<file path="src/rtl/hack_kbd_pkg.sv">
// Shared constants, FSM state types and the PS/2 set-2 to Hack key-code map
// for the memory-mapped keyboard front end.
package hack_kbd_pkg;

    localparam logic [7:0] KEY_NEWLINE   = 8'd128;
    localparam logic [7:0] KEY_BACKSPACE = 8'd129;
    localparam logic [7:0] KEY_LEFT      = 8'd130;
    localparam logic [7:0] KEY_UP        = 8'd131;
    localparam logic [7:0] KEY_RIGHT     = 8'd132;
    localparam logic [7:0] KEY_DOWN      = 8'd133;
    localparam logic [7:0] KEY_ESC       = 8'd140;

    localparam logic [7:0] PS2_EXT = 8'hE0;
    localparam logic [7:0] PS2_BRK = 8'hF0;

    typedef enum logic [1:0] {
        FRM_IDLE,
        FRM_DATA,
        FRM_PARITY,
        FRM_STOP
    } frame_state_t;

    typedef enum logic [1:0] {
        DEC_NORMAL,
        DEC_EXT,
        DEC_BRK,
        DEC_EXT_BRK
    } dec_state_t;

    // Returns 0 for any key without a Hack code.
    function automatic logic [7:0] ps2_to_hack(input logic ext, input logic [7:0] code);
        logic [7:0] key;
        key = 8'd0;
        if (ext) begin
            case (code)
                8'h6B:   key = KEY_LEFT;
                8'h75:   key = KEY_UP;
                8'h74:   key = KEY_RIGHT;
                8'h72:   key = KEY_DOWN;
                default: key = 8'd0;
            endcase
        end else begin
            case (code)
                8'h1C: key = 8'd65;  8'h32: key = 8'd66;  8'h21: key = 8'd67;
                8'h23: key = 8'd68;  8'h24: key = 8'd69;  8'h2B: key = 8'd70;
                8'h34: key = 8'd71;  8'h33: key = 8'd72;  8'h43: key = 8'd73;
                8'h3B: key = 8'd74;  8'h42: key = 8'd75;  8'h4B: key = 8'd76;
                8'h3A: key = 8'd77;  8'h31: key = 8'd78;  8'h44: key = 8'd79;
                8'h4D: key = 8'd80;  8'h15: key = 8'd81;  8'h2D: key = 8'd82;
                8'h1B: key = 8'd83;  8'h2C: key = 8'd84;  8'h3C: key = 8'd85;
                8'h2A: key = 8'd86;  8'h1D: key = 8'd87;  8'h22: key = 8'd88;
                8'h35: key = 8'd89;  8'h1A: key = 8'd90;
                8'h45: key = 8'd48;  8'h16: key = 8'd49;  8'h1E: key = 8'd50;
                8'h26: key = 8'd51;  8'h25: key = 8'd52;  8'h2E: key = 8'd53;
                8'h36: key = 8'd54;  8'h3D: key = 8'd55;  8'h3E: key = 8'd56;
                8'h46: key = 8'd57;
                8'h29: key = 8'd32;
                8'h5A: key = KEY_NEWLINE;
                8'h66: key = KEY_BACKSPACE;
                8'h76: key = KEY_ESC;
                default: key = 8'd0;
            endcase
        end
        return key;
    endfunction

endpackage

</file>
<file path="src/rtl/ps2_rx.sv">
// PS/2 receiver: line synchronisers, run-length glitch filters, 11-bit frame
// FSM with parity/stop checking and an inter-edge timeout.
module ps2_rx
    import hack_kbd_pkg::*;
#(
    parameter int FILTER_LEN     = 4,
    parameter int TIMEOUT_CYCLES = 2500
) (
    input  logic       clk,
    input  logic       reset,
    input  logic       ps2_clk,
    input  logic       ps2_data,
    output logic [7:0] data_byte,
    output logic       byte_valid,
    output logic       frame_err
);

    localparam int FW = $clog2(FILTER_LEN + 1);
    localparam int TW = $clog2(TIMEOUT_CYCLES + 1);
    localparam logic [FW-1:0] RUN_MAX = FW'(FILTER_LEN - 1);
    localparam logic [TW-1:0] TO_MAX  = TW'(TIMEOUT_CYCLES - 1);

    logic          clk_p0, clk_p1, clk_p2, clk_p3;
    logic          dat_p0, dat_p1, dat_p2;
    logic [FW-1:0] clk_run, dat_run;
    logic          fall;

    frame_state_t  state, state_next;
    logic [2:0]    bitcnt;
    logic [7:0]    shreg;
    logic          par_bit;
    logic [TW-1:0] tcnt;
    logic          shift_en, par_en, valid_next, err_next;

    // Stage p0/p1: synchronisers; p2: filtered levels; p3: edge history.
    always_ff @(posedge clk) begin
        if (reset) begin
            clk_p0  <= 1'b1;
            clk_p1  <= 1'b1;
            clk_p2  <= 1'b1;
            clk_p3  <= 1'b1;
            dat_p0  <= 1'b1;
            dat_p1  <= 1'b1;
            dat_p2  <= 1'b1;
            clk_run <= '0;
            dat_run <= '0;
        end else begin
            clk_p0 <= ps2_clk;
            clk_p1 <= clk_p0;
            dat_p0 <= ps2_data;
            dat_p1 <= dat_p0;
            clk_p3 <= clk_p2;
            if (clk_p1 != clk_p2) begin
                if (clk_run == RUN_MAX) begin
                    clk_p2  <= clk_p1;
                    clk_run <= '0;
                end else begin
                    clk_run <= clk_run + 1'b1;
                end
            end else begin
                clk_run <= '0;
            end
            if (dat_p1 != dat_p2) begin
                if (dat_run == RUN_MAX) begin
                    dat_p2  <= dat_p1;
                    dat_run <= '0;
                end else begin
                    dat_run <= dat_run + 1'b1;
                end
            end else begin
                dat_run <= '0;
            end
        end
    end

    assign fall = clk_p3 & ~clk_p2;

    always_comb begin
        state_next = state;
        shift_en   = 1'b0;
        par_en     = 1'b0;
        valid_next = 1'b0;
        err_next   = 1'b0;
        case (state)
            FRM_IDLE: begin
                if (fall && !dat_p2) state_next = FRM_DATA;
            end
            FRM_DATA: begin
                if (fall) begin
                    shift_en = 1'b1;
                    if (bitcnt == 3'd7) state_next = FRM_PARITY;
                end
            end
            FRM_PARITY: begin
                if (fall) begin
                    par_en     = 1'b1;
                    state_next = FRM_STOP;
                end
            end
            FRM_STOP: begin
                if (fall) begin
                    state_next = FRM_IDLE;
                    if (dat_p2 && (^{shreg, par_bit})) valid_next = 1'b1;
                    else                               err_next   = 1'b1;
                end
            end
            default: state_next = FRM_IDLE;
        endcase
        // A keyboard that stops clocking mid-frame abandons the frame.
        if (state != FRM_IDLE && !fall && tcnt == TO_MAX) begin
            state_next = FRM_IDLE;
            err_next   = 1'b1;
        end
    end

    always_ff @(posedge clk) begin
        if (reset) begin
            state      <= FRM_IDLE;
            bitcnt     <= 3'd0;
            shreg      <= 8'd0;
            par_bit    <= 1'b0;
            tcnt       <= '0;
            data_byte  <= 8'd0;
            byte_valid <= 1'b0;
            frame_err  <= 1'b0;
        end else begin
            state      <= state_next;
            byte_valid <= valid_next;
            frame_err  <= err_next;
            if (state == FRM_IDLE || fall) tcnt <= '0;
            else                           tcnt <= tcnt + 1'b1;
            if (state == FRM_IDLE) bitcnt <= 3'd0;
            else if (shift_en)     bitcnt <= bitcnt + 1'b1;
            if (shift_en)   shreg     <= {dat_p2, shreg[7:1]};
            if (par_en)     par_bit   <= dat_p2;
            if (valid_next) data_byte <= shreg;
        end
    end

endmodule

</file>
<file path="src/rtl/keyboard_ctrl.sv">
// Hack keyboard register front end: decodes PS/2 make/break/E0 sequences and
// holds the Hack code of the most recently pressed, still-held key.
module keyboard_ctrl
    import hack_kbd_pkg::*;
#(
    parameter int FILTER_LEN     = 4,
    parameter int TIMEOUT_CYCLES = 2500
) (
    input  logic        clk,
    input  logic        reset,
    input  logic        ps2_clk,
    input  logic        ps2_data,
    output logic [15:0] out,
    output logic        frame_err
);

    logic [7:0] rx_byte;
    logic       rx_valid, rx_err;
    dec_state_t dec, dec_next;
    logic       make_en, brk_en, key_ext;
    logic [7:0] key_code;
    logic [7:0] key_p1;
    logic       err_p1;

    ps2_rx #(
        .FILTER_LEN     (FILTER_LEN),
        .TIMEOUT_CYCLES (TIMEOUT_CYCLES)
    ) u_rx (
        .clk        (clk),
        .reset      (reset),
        .ps2_clk    (ps2_clk),
        .ps2_data   (ps2_data),
        .data_byte  (rx_byte),
        .byte_valid (rx_valid),
        .frame_err  (rx_err)
    );

    always_comb begin
        dec_next = dec;
        make_en  = 1'b0;
        brk_en   = 1'b0;
        key_ext  = (dec == DEC_EXT) || (dec == DEC_EXT_BRK);
        if (rx_valid) begin
            case (dec)
                DEC_NORMAL: begin
                    if (rx_byte == PS2_EXT)      dec_next = DEC_EXT;
                    else if (rx_byte == PS2_BRK) dec_next = DEC_BRK;
                    else                         make_en  = 1'b1;
                end
                DEC_EXT: begin
                    if (rx_byte == PS2_BRK) begin
                        dec_next = DEC_EXT_BRK;
                    end else if (rx_byte != PS2_EXT) begin
                        make_en  = 1'b1;
                        dec_next = DEC_NORMAL;
                    end
                end
                DEC_BRK, DEC_EXT_BRK: begin
                    brk_en   = 1'b1;
                    dec_next = DEC_NORMAL;
                end
                default: dec_next = DEC_NORMAL;
            endcase
        end
    end

    assign key_code = ps2_to_hack(key_ext, rx_byte);

    // Stage p1: decoded key and delayed error, aligned to the same cycle.
    always_ff @(posedge clk) begin
        if (reset) begin
            dec    <= DEC_NORMAL;
            key_p1 <= 8'd0;
            err_p1 <= 1'b0;
        end else begin
            dec    <= dec_next;
            err_p1 <= rx_err;
            if (make_en && key_code != 8'd0)    key_p1 <= key_code;
            else if (brk_en && key_code == key_p1) key_p1 <= 8'd0;
        end
    end

    assign out       = {8'h00, key_p1};
    assign frame_err = err_p1;

endmodule

</file>
<file path="config.mk">
export PLATFORM = asap7
export DESIGN_NAME = keyboard_ctrl
export DESIGN_NICKNAME = d
export VERILOG_FILES = /design/src/rtl/hack_kbd_pkg.sv /design/src/rtl/ps2_rx.sv /design/src/rtl/keyboard_ctrl.sv
export SDC_FILE = /design/constraint.sdc
export NUM_CORES = 1
export LEC_CHECK = 0
export BUFFER_PORTS_ARGS = -buffer_cell BUFx2_ASAP7_75t_R
export CORE_MARGIN = 1.2
export CORE_UTILIZATION = 40
export CORNER = WC
export CTS_CLUSTER_DIAMETER = 30
export DETAILED_ROUTE_END_ITERATION = 12
export PLACE_DENSITY = 0.69
export SYNTH_ARGS = -nofsm -noshare
export SYNTH_HDL_FRONTEND = slang
export SYNTH_HIERARCHICAL = 1
export SYNTH_MINIMUM_KEEP_SIZE = 0
export SYNTH_SLANG_ARGS = --single-unit
</file>
<file path="constraint.sdc">
# times in ps, capacitances in fF
create_clock -name clk -period 620 [get_ports clk]
set_input_delay 31 -clock clk [delete_from_list [all_inputs] [get_ports clk]]
set_output_delay 31 -clock clk [all_outputs]
set_load 3 [all_outputs]
</file>
; Word-level counts from Yosys, hierarchy flattened
; Memory sizes are Yosys's and may differ from the RTL's. A register that Yosys moved wholly into a read port is not among the register bits.
; Cells that the tools add are included.
[totals]
memories = 1
mem_bits_ro = 1024
register_bits = 60
elab_cells = 118
out_inout_bits = 17
inputBits = 4
[op_classes]
reduce_logical = 26
eq_ne = 27
n_addsub = 4
n_bitwise = 4
mux = 36
[memory_table]
columns = memory, depth, width, rd, rd_clocked_by_memory_dff, wr, line
row1 = (name not given), 128, 8, 1, 1, 0, hack_kbd_pkg.sv:43  ; case (code)
[op_table]
columns = operator, n
row1 = $eq A8 B7 Y1 const B, 4
row2 = $mux W8, 4
row3 = $pmux W8 S4, 1
row4 = $mux W2, 9
row5 = $mux W1, 17
row6 = $eq A8 B8 Y1 const B, 2
row7 = $mux W7, 2
row8 = $add A12 B1 Y12 const B, 1
row9 = $eq A12 B12 Y1 const B, 1
row10 = $ne A2 B1 Y1 const B, 5
row11 = $add A3 B1 Y3 const B, 3
row12 = $reduce_xor A9 Y1, 1
row13 = $eq A2 B2 Y1 const B, 4
row14 = $eq A8 B8 Y1, 1
row15 = $ne A8 B8 Y1 const B, 1
row16 = $pmux W2 S4, 1
row17 = $reduce_bool A8 Y1, 1
row18 = $reduce_or A2 Y1, 4
row19 = $eq A3 B2 Y1 const B, 2
row20 = $logic_and A1 B1 Y1, 6
row21 = $pmux W2 S3, 1
row22 = $reduce_or A3 Y1, 2
row23 = $reduce_and A5 Y1, 1
row24 = $eq A2 B1 Y1 const B, 2
row25 = other kinds (13), 21

; Logic depth before layout (Yosys ltp)
; Gate-level depths: netlist (run 1).
[logic_depth]
word_depth = 7
mapped_depth = 13
ltp_nobuf = 10

; Modules after synthesis
; Netlist (run 1), hierarchy kept.
[by_module_without_submodules]
columns = mod, seq_area_each_um2, n_inst, cells_per_inst, area_per_inst_um2
row1 = ps2_rx, 14.288, 1, 228, 31.391
row2 = keyboard_ctrl, 3.208, 1, 229, 24.378

; Worst setup path after synthesis (run 1)
; No wires, ideal clock.
[synth_path]
kind = reg-to-reg
from = register u_rx.data_byte[2]
to = register key_p1[2]
setup_slack_ps = 25.7
arrival_ps = 586.1
period_less_slack_ps = 594.3
stages_incl_launch_ff = 12
required_ps = 611.8
n_path_buf = 2
setup_time_ps = 8.2
cell_sequence = DFFHQNx1 INVx1 BUFx4f XNOR2x2 OR3x1 AO21x1 OR3x1 AO211x2 OR5x1 OA31x2 AO32x1 BUFx3
[synth_via]
elab_chain_cells = 7
word_cells_on_any_way = 21
classes_between = eq/ne (8) / mux (9) / reduce/logical (4)
[synth_lines]
columns = element, line
row1 = start: declaration, ps2_rx.sv:13  ; output logic [7:0] data_byte,
row2 = start signal: assignment, ps2_rx.sv:136  ; if (valid_next) data_byte <= shreg;
row3 = "parallel branches: the longest is 7 deep, another holds $eq A8 B7 Y1", -
row4 = end signal: assignment, keyboard_ctrl.sv:78  ; if (make_en && key_code != 8'd0) key_p1 <= key_code;
row5 = end: declaration, keyboard_ctrl.sv:22  ; logic [7:0] key_p1;
; Several ways; the timed one is not identified.
; A chain may end at the register's enable or synchronous reset.

; Final worst setup path (run 1)
[layout_path]
from = register u_rx.data_byte[0]
to = register key_p1[5]
; Same word-level chain as after synthesis.

==> key figures, run 1 <==
STA
  • Unrepaired setup endpoints after global routing: no
  • Final Hold Viols: 0
  • Worst-Margin Slew: 189 ps
  • Tcrit/Tclk final: 0.969
  • Setup TNS: 0 ps
  • Clock skew: 5.81 ps
  • Setup WS post-layout: roughly 19 ps
  • Minimum clock period: around 600 ps
  • Setup violators final: 0
  • Final count of pins violating max slew: 0
  • Max-slew headroom: 0.411
  • F_max: between 1.5 and 2 GHz

Route
  • DRT antenna net count: 0
  • Routed vias: 3779
  • Final wirelength: roughly 940 um
  • Routed WL per cell: 1.74 um
  • DR iter-0 viols: 123
  • Remaining DRCs: 0
  • DR vias/cell: 6.97
  • 1st-pass router iterations: 4

Outcome
  • Status: completed

Pwr
  • Switching share of power: 0.202
  • Sequential share of power: 0.484
  • Logic pwr share: 0.023
  • Lkg Pwr: 0.832 uW
  • Net Switching: 37.8 uW
  • P_int: approximately 150 uW
  • Clock Power Share: 0.493
  • Peak supply drop: 1.98 mV
  • P per Cell Area: 3170 nW/um^2

Final layout
  • Share of layout cells above drive strength 1: 0.322
  • Final net count: ~460
  • Synth-to-Final Area Change: 5.59%
  • Commonest non-fill, non-tap cells in the layout: DFFHQNx1 (60), INVx1 (45), AND3x1 (36), NAND2x1 (32), OA211x2 (24)
  • # diodes: 0
  • Commonest non-fill, non-tap cell in the layout: DFFHQNx1

GRT
  • Total grt overflow: 0
  • Largest net degree at the start of global routing: 31
  • Vias in the first global route: 3430
  • First-pass GRT wire length: about 1500 um
  • Total track usage: 0.0585

Synthesis
  • Synth Cell Area: 55.8 um^2
  • Asr flop ratio synth: 0
  • Compound-Gate Fraction of Synth Area: 0.222
  • Post-synthesis xor/xnor area fraction: 0.0646
  • Warnings from Yosys: 33
  • Simple-gate share of the synthesized area: 0.277
  • Cells after synthesis: 457
  • Syn avg cell area: roughly 0.12 um^2
  • Largest family of logic cells by synthesized area: simple AND/OR/NAND/NOR gates
  • Synth Flop Type: DFFHQNx1
  • Yosys reg bits: 60
  • Distinct cells, synth: 41
  • Adder-Cell Fraction of Synth Area: 0
  • Sequential share of the synthesized area: 0.314

Clock tree
  • Clock Latency Late Sink: 91 ps
  • TritonCTS Buffers: 9
  • H-tree depth: 3
  • Clock sink count: 60
  • CTS tree: done
  • CTS root buf: BUFx4
  • Maximum clock path buffer count: 2
  • Clock slew at reported path FFs: 32 ps

Setup path
  • Chain of cells forming the critical path: INVx1, BUFx3, AND4x2, OA21x2, INVx1, OA211x2, OA21x2, XNOR2x2, OR5x1, OA31x2, AO32x1
  • CP max FO: 16
  • WS Path Type: reg2reg
  • CP max stage cell: DFFHQNx1
  • Worst Setup Start Kind: register
  • Reg-to-reg slack, setup: around 19 ps
  • CP peak stage delay: 89 ps
  • Critical Path AT: 685 ps
  • Worst Path Required: 705 ps
  • Worst setup EP type: register

Flow run
  • Max_cap viols: 0

Floorplan
  • Rows: 43
  • Initial Util: 0.410
  • Die Y: ~14 um
  • CORE AREA: approximately 140 um^2
  • I/O pin count: 21
  • Die Area: 202 um^2
  • DIE WIDTH: approximately 14 um

Placement
  • GP Congestion: 0.524
  • IO buf count: 12
  • DP Wirelength: ~690 um
  • Pre-CTS WS: about 9.5 ps

Worst hold path
  • Hold WC Path Type: in2reg
==> cell type report <==
type                       count  area, um^2
fill                         685        77.2
multi-input combinational    294        31.4
sequential                    60        17.5
timing repair buffer          30        2.55
tap                           86        2.51
clock buffer                  14        2.23
inverter                      48        2.16
tie                            8       0.350
clock inverter                 2       0.190
==> final timing paths <==
path	end	start	depth (start not counted)
worst min register to register	u_rx/dat_p1$_SDFF_PP1_	u_rx/dat_p0$_SDFF_PP1_	1
worst max-delay path	key_p1[5]$_SDFFE_PP0P_	u_rx/data_byte[0]$_SDFFE_PP0P_	11
worst min-delay path	u_rx/dat_p0$_SDFF_PP1_	ps2_data	4
worst max register to register	key_p1[5]$_SDFFE_PP0P_	u_rx/data_byte[0]$_SDFFE_PP0P_	11
==> registers in the layout, summed over array words and instances (netlist names), 2 cells and up <==
signal / cells
u_rx/shreg: 8
key_p1: 8
dec: 2
u_rx/tcnt: 12
u_rx/state: 2
u_rx/clk_run: 3
u_rx/data_byte: 8
u_rx/bitcnt: 3
u_rx/dat_run: 3
==> logic make-up after synthesis <==
kind of cell / count (synthesis)
buffers and inverters: 102
DFF: 60
other: 1
and+or+nand+nor: 168
AOI/OAI and AO/OA: 104
xor gates and xnor gates: 22
==> per-layer routing <==
metal	vias up	global-route usage	wire, um
M6	0	0	0
M1	1545	-	-
M3	191	0.120	480
M7	-	0	0
M2	2024	0.128	364
M4	19	0.0222	83
M5	0	0.0134	16
==> power by group through the flow <==
stage	logic, uW	clock network [uW]	registers, uW
6_report	4.26	92.1	90.5
2_1_floorplan	3.98	0	94.0
3_5_place_dp	3.91	0	94.1
3_3_place_gp	3.92	0	94.1
4_1_cts	4.26	93.4	90.5
5_1_grt	4.46	96.2	90.5
==> critical path, delay by kind of cell (launching register included) <==
kind            cells  cell delay (ps)
flops               1               89
buf+inv             3              109
simple gates        2              122
xor+xnor            1               39
compound gates      5              234
==> Yosys cell counts, types with 13 or more instances <==
| master | n | share of area |
|---|---|---|
| AND3x1 | 36 | 0.056 |
| OA211x2 | 24 | 0.050 |
| AO21x1 | 22 | 0.035 |
| BUFx2 | 34 | 0.044 |
| AND2x2 | 17 | 0.027 |
| NOR2x1 | 21 | 0.033 |
| OR3x1 | 17 | 0.027 |
| AO32x1 | 13 | 0.027 |
| OR2x2 | 16 | 0.025 |
| OA21x2 | 16 | 0.029 |
| INVx1 | 45 | 0.035 |
| NAND2x1 | 32 | 0.050 |
| DFFHQNx1 | 60 | 0.31 |
==> per-stage QoR <==
step / std cells / power [uW] / instance area (um^2) / hold slack [ps] / util
floorplan: 464 / 98.0 / 56.1 / 39.8 / -
global placement: 521 / 98.0 / 56.1 / 68.7 / 0.412
detailed placement: 521 / 98.0 / 56.1 / 69.6 / 0.412
CTS: 541 / 188 / 58.8 / 21.3 / 0.432
global route: 542 / 191 / 58.9 / 19.0 / 0.433
finish: 542 / 187 / 58.9 / 25.1 / 0.433
==> repair_timing <==
action	in CTS	in global routing
gates resized for setup	0	1
hold endpoints to repair	2	0
setup buffers	0	1
endpoints found under the setup margin	0	7
hold buffers	4	0
Note: power is estimated with default switching activity, not from simulation.
==> run 2: changes to the inputs <==
Settings changed: MAX_ROUTING_LAYER from default to M5, SYNTH_HIERARCHICAL 1 to default, SYNTH_MINIMUM_KEEP_SIZE 0 to default.
==> key figures, run 2 <==
Synthesis
  • Post-synth top area cell: DFFHQNx1
  • Synth Flop Type: DFFHQNx1
  • Cells after synthesis: 453 (-0.88%)
  • Synth Cell Area: 57.8 um^2 (+3.7%)
  • Top-area cell type share of the netlist area: 0.343 (+0.0293)
  • Asr flop ratio synth: 0 (unchanged)
  • Distinct cells, synth: 45 (+9.8%)
  • Synth top cells by count: DFFHQNx1 (68), NAND2x1 (37), INVx1 (34)
  • Sequential share of the synthesized area: 0.343 (+0.0293)
  • Syn avg cell area: 0.128 um^2 (+4.6%)
  • Count leader, synth: DFFHQNx1
  • Top cells by area, synth: DFFHQNx1 (34%), NAND2x1 (5.6%), AND3x1 (4.7%)
  • Yosys reg bits: 68 (+13%)
  • Warnings from Yosys: 1 (-97%)

STA
  • Final count of pins violating max slew: 0 (unchanged)
  • Minimum clock period: 620 ps (+18.8 ps)
  • Setup TNS: 0 ps (unchanged)
  • F_max: 1.61 GHz (-3.0%)
  • Tcrit/Tclk final: 1.00 (+0.0304)
  • Worst-Margin Slew: 215 ps (+26.4 ps)
  • Setup WS post-layout: 0.217 ps (-18.8 ps)
  • Clock skew: 6.87 ps (+1.06 ps)
  • Unrepaired setup endpoints after global routing: yes
  • Setup violators final: 0 (unchanged)
  • Max-slew headroom: 0.328 (-0.0826)
  • Final Hold Viols: 0 (unchanged)
  • Hold Worst Slack: 18.2 ps (-6.88 ps)

Setup path
  • CP max stage cell: DFFHQNx1
  • CP peak stage delay: 92 ps (+3 ps)
  • Worst Path Required: 705 ps (about the same)
  • Critical Path AT: 705 ps (+19 ps)
  • Worst setup EP type: register
  • Worst Setup Start Kind: register
  • Chain of cells forming the critical path: XNOR2x1, XNOR2x1, XNOR2x1, XNOR2x2, OR4x2, OA21x2, BUFx4f, AND2x2, AND2x2, OA211x2, AO21x1
  • Worst setup startpoint: u_rx.shreg[6]$_SDFFE_PP0P_
  • WS Path Type: reg2reg
  • CP max FO: 10 (-6)
  • Most numerous cell on the critical path: XNOR2x1
  • Worst r2r src: u_rx.shreg[6]$_SDFFE_PP0P_

Floorplan
  • Die Y: 14.4 um (+1.5%)
  • I/O pin count: 21 (unchanged)
  • DIE WIDTH: 14.4 um (+1.5%)
  • Rows: 43 (unchanged)
  • Initial Util: 0.417 (+0.00731)
  • Die Area: 208 um^2 (+3.0%)
  • CORE AREA: 139 um^2 (+1.8%)

Final layout
  • Synth-to-Final Area Change: 10.9%
  • Area of the multi-input gates: 32.4 um^2 (+3.2%)
  • Commonest non-fill, non-tap cell in the layout: DFFHQNx1
  • # diodes: 0 (unchanged)
  • Finished Core Util: 0.463 (+0.0297)
  • Seq. cell area: 19.8 um^2 (+13%)
  • Commonest non-fill, non-tap cells in the layout: DFFHQNx1 (68), BUFx2 (46), NAND2x1 (37), INVx1 (34), AND3x1 (31)
  • Layout fillers: 661 (-3.5%)
  • Final net count: 495 (+8.8%)
  • Share of layout cells above drive strength 1: 0.403 (+0.0805)

Worst hold path
  • Hold WC Path Type: in2reg
  • HP Start: reset

Flow run
  • Max_cap viols: 0 (unchanged)

Placement
  • Pre-CTS WS: 2.14 ps (-7.39 ps)
  • DP Wirelength: 741 um (+6.9%)
  • IO buf count: 12 (unchanged)
  • GP Congestion: 0.648 (+24%)

Route
  • DRT antenna net count: 0 (unchanged)
  • DR iter-0 viols: 82 (-33%)
  • Routed WL per cell: 1.77 um (+1.6%)
  • Final wirelength: 1030 um (+8.7%)
  • Remaining DRCs: 0 (unchanged)
  • Routed vias: 4029 (+6.6%)
  • DR vias/cell: 6.95 (-0.37%)
  • 1st-pass router iterations: 4 (unchanged)

GRT
  • Largest net degree at the start of global routing: 25 (-19%)
  • Vias in the first global route: 3641 (+6.2%)
  • First-pass GRT wire length: 1680 um (+9.1%)
  • Total grt overflow: 0 (unchanged)
  • Total track usage: 0.0798 (+0.0213)

Clock tree
  • Clock Latency Late Sink: 93 ps (+2 ps)
  • Clock sink count: 68 (+13%)
  • CTS tree: done
  • Clock slew at reported path FFs: 33 ps (about the same)
  • H-tree depth: 3 (unchanged)
  • TritonCTS Buffers: 9 (unchanged)
  • CTS root buf: BUFx4
  • Maximum clock path buffer count: 2 (unchanged)

Pwr
  • Total power: 178 uW (-4.5%)
  • Lkg Pwr: 0.945 uW (+14%)
  • P per Cell Area: 2780 nW/um^2 (-12%)
  • Peak supply drop: 0.870 mV (-56%)

Outcome
  • Status: completed
run 2: timing repair:
item / 4_1_cts / 5_1_grt
pin swaps: 3 / 9
hold endpoints to repair: 2 / 0
resized for setup: 1 / 5
gates cloned: 1 / 0
setup buffers: 2 / 7
endpoints found under the setup margin: 5 / 7
hold buffers: 4 / 0
run 2: cell families (layout without fill, tap and decap cells):
group           Yosys count  count (layout)  synth area share
buf+inv                  84             117            0.0994
flops                    68              68             0.343
compound gates           98              98             0.202
fa+ha+maj                 1               1           0.00227
xor+xnor                 25              26            0.0704
simple gates            176             176             0.282
other cells               1               8          0.000757
run 2: worst paths after layout:
path,slack [ps],endpoint,depth (start not counted)
max,0.2,register,11
min,18,frame_err$_SDFF_PP0_,2
max reg2reg,0.2,register,11
min reg2reg,65,u_rx.dat_p1$_SDFF_PP1_,1
run 2: where the power goes:
part	switching (uW)	internal, uW	total, uW
clock network	33.7	37.7	71.4
logic	2.48	1.14	4.36
registers	0.277	102	103
total	36.4	141	178
run 2: metal layers:
layer / vias up / wire length, um / global-route usage
M1: 1623 / - / -
M2: 2166 / 446 / 0.150
M3: 217 / 470 / 0.110
M4: 23 / 86 / 0.0209
M5: 0 / 22 / 0.0195
M6: 0 / 0 / -
M7: - / 0 / -
run 2: critical path, delay by kind of cell, from the launching register on:
family                 cells  cell delay [ps]
AO/OA/AOI/OAI              3              133
XOR/XNOR                   4              196
buffers and inverters      1               40
flip-flops                 1               92
AND/OR/NAND/NOR            3              149
run 2: cell type report:
| class | count | share of cell area |
|---|---|---|
| tap | 86 | 0.0391 |
| sequential | 68 | 0.309 |
| clock buffer | 14 | 0.0262 |
| tie | 8 | 0.00546 |
| inverter | 41 | 0.0316 |
| timing repair buffer | 62 | 0.0828 |
| multi-input combinational | 301 | 0.505 |
run 2: stage by stage:
step	std cells	cell area, um^2
after global routing	580	64.1
after detailed placement	552	61.2
after global placement	552	61.2
after CTS	573	63.5
after floorplan	460	58.1
final	580	64.1
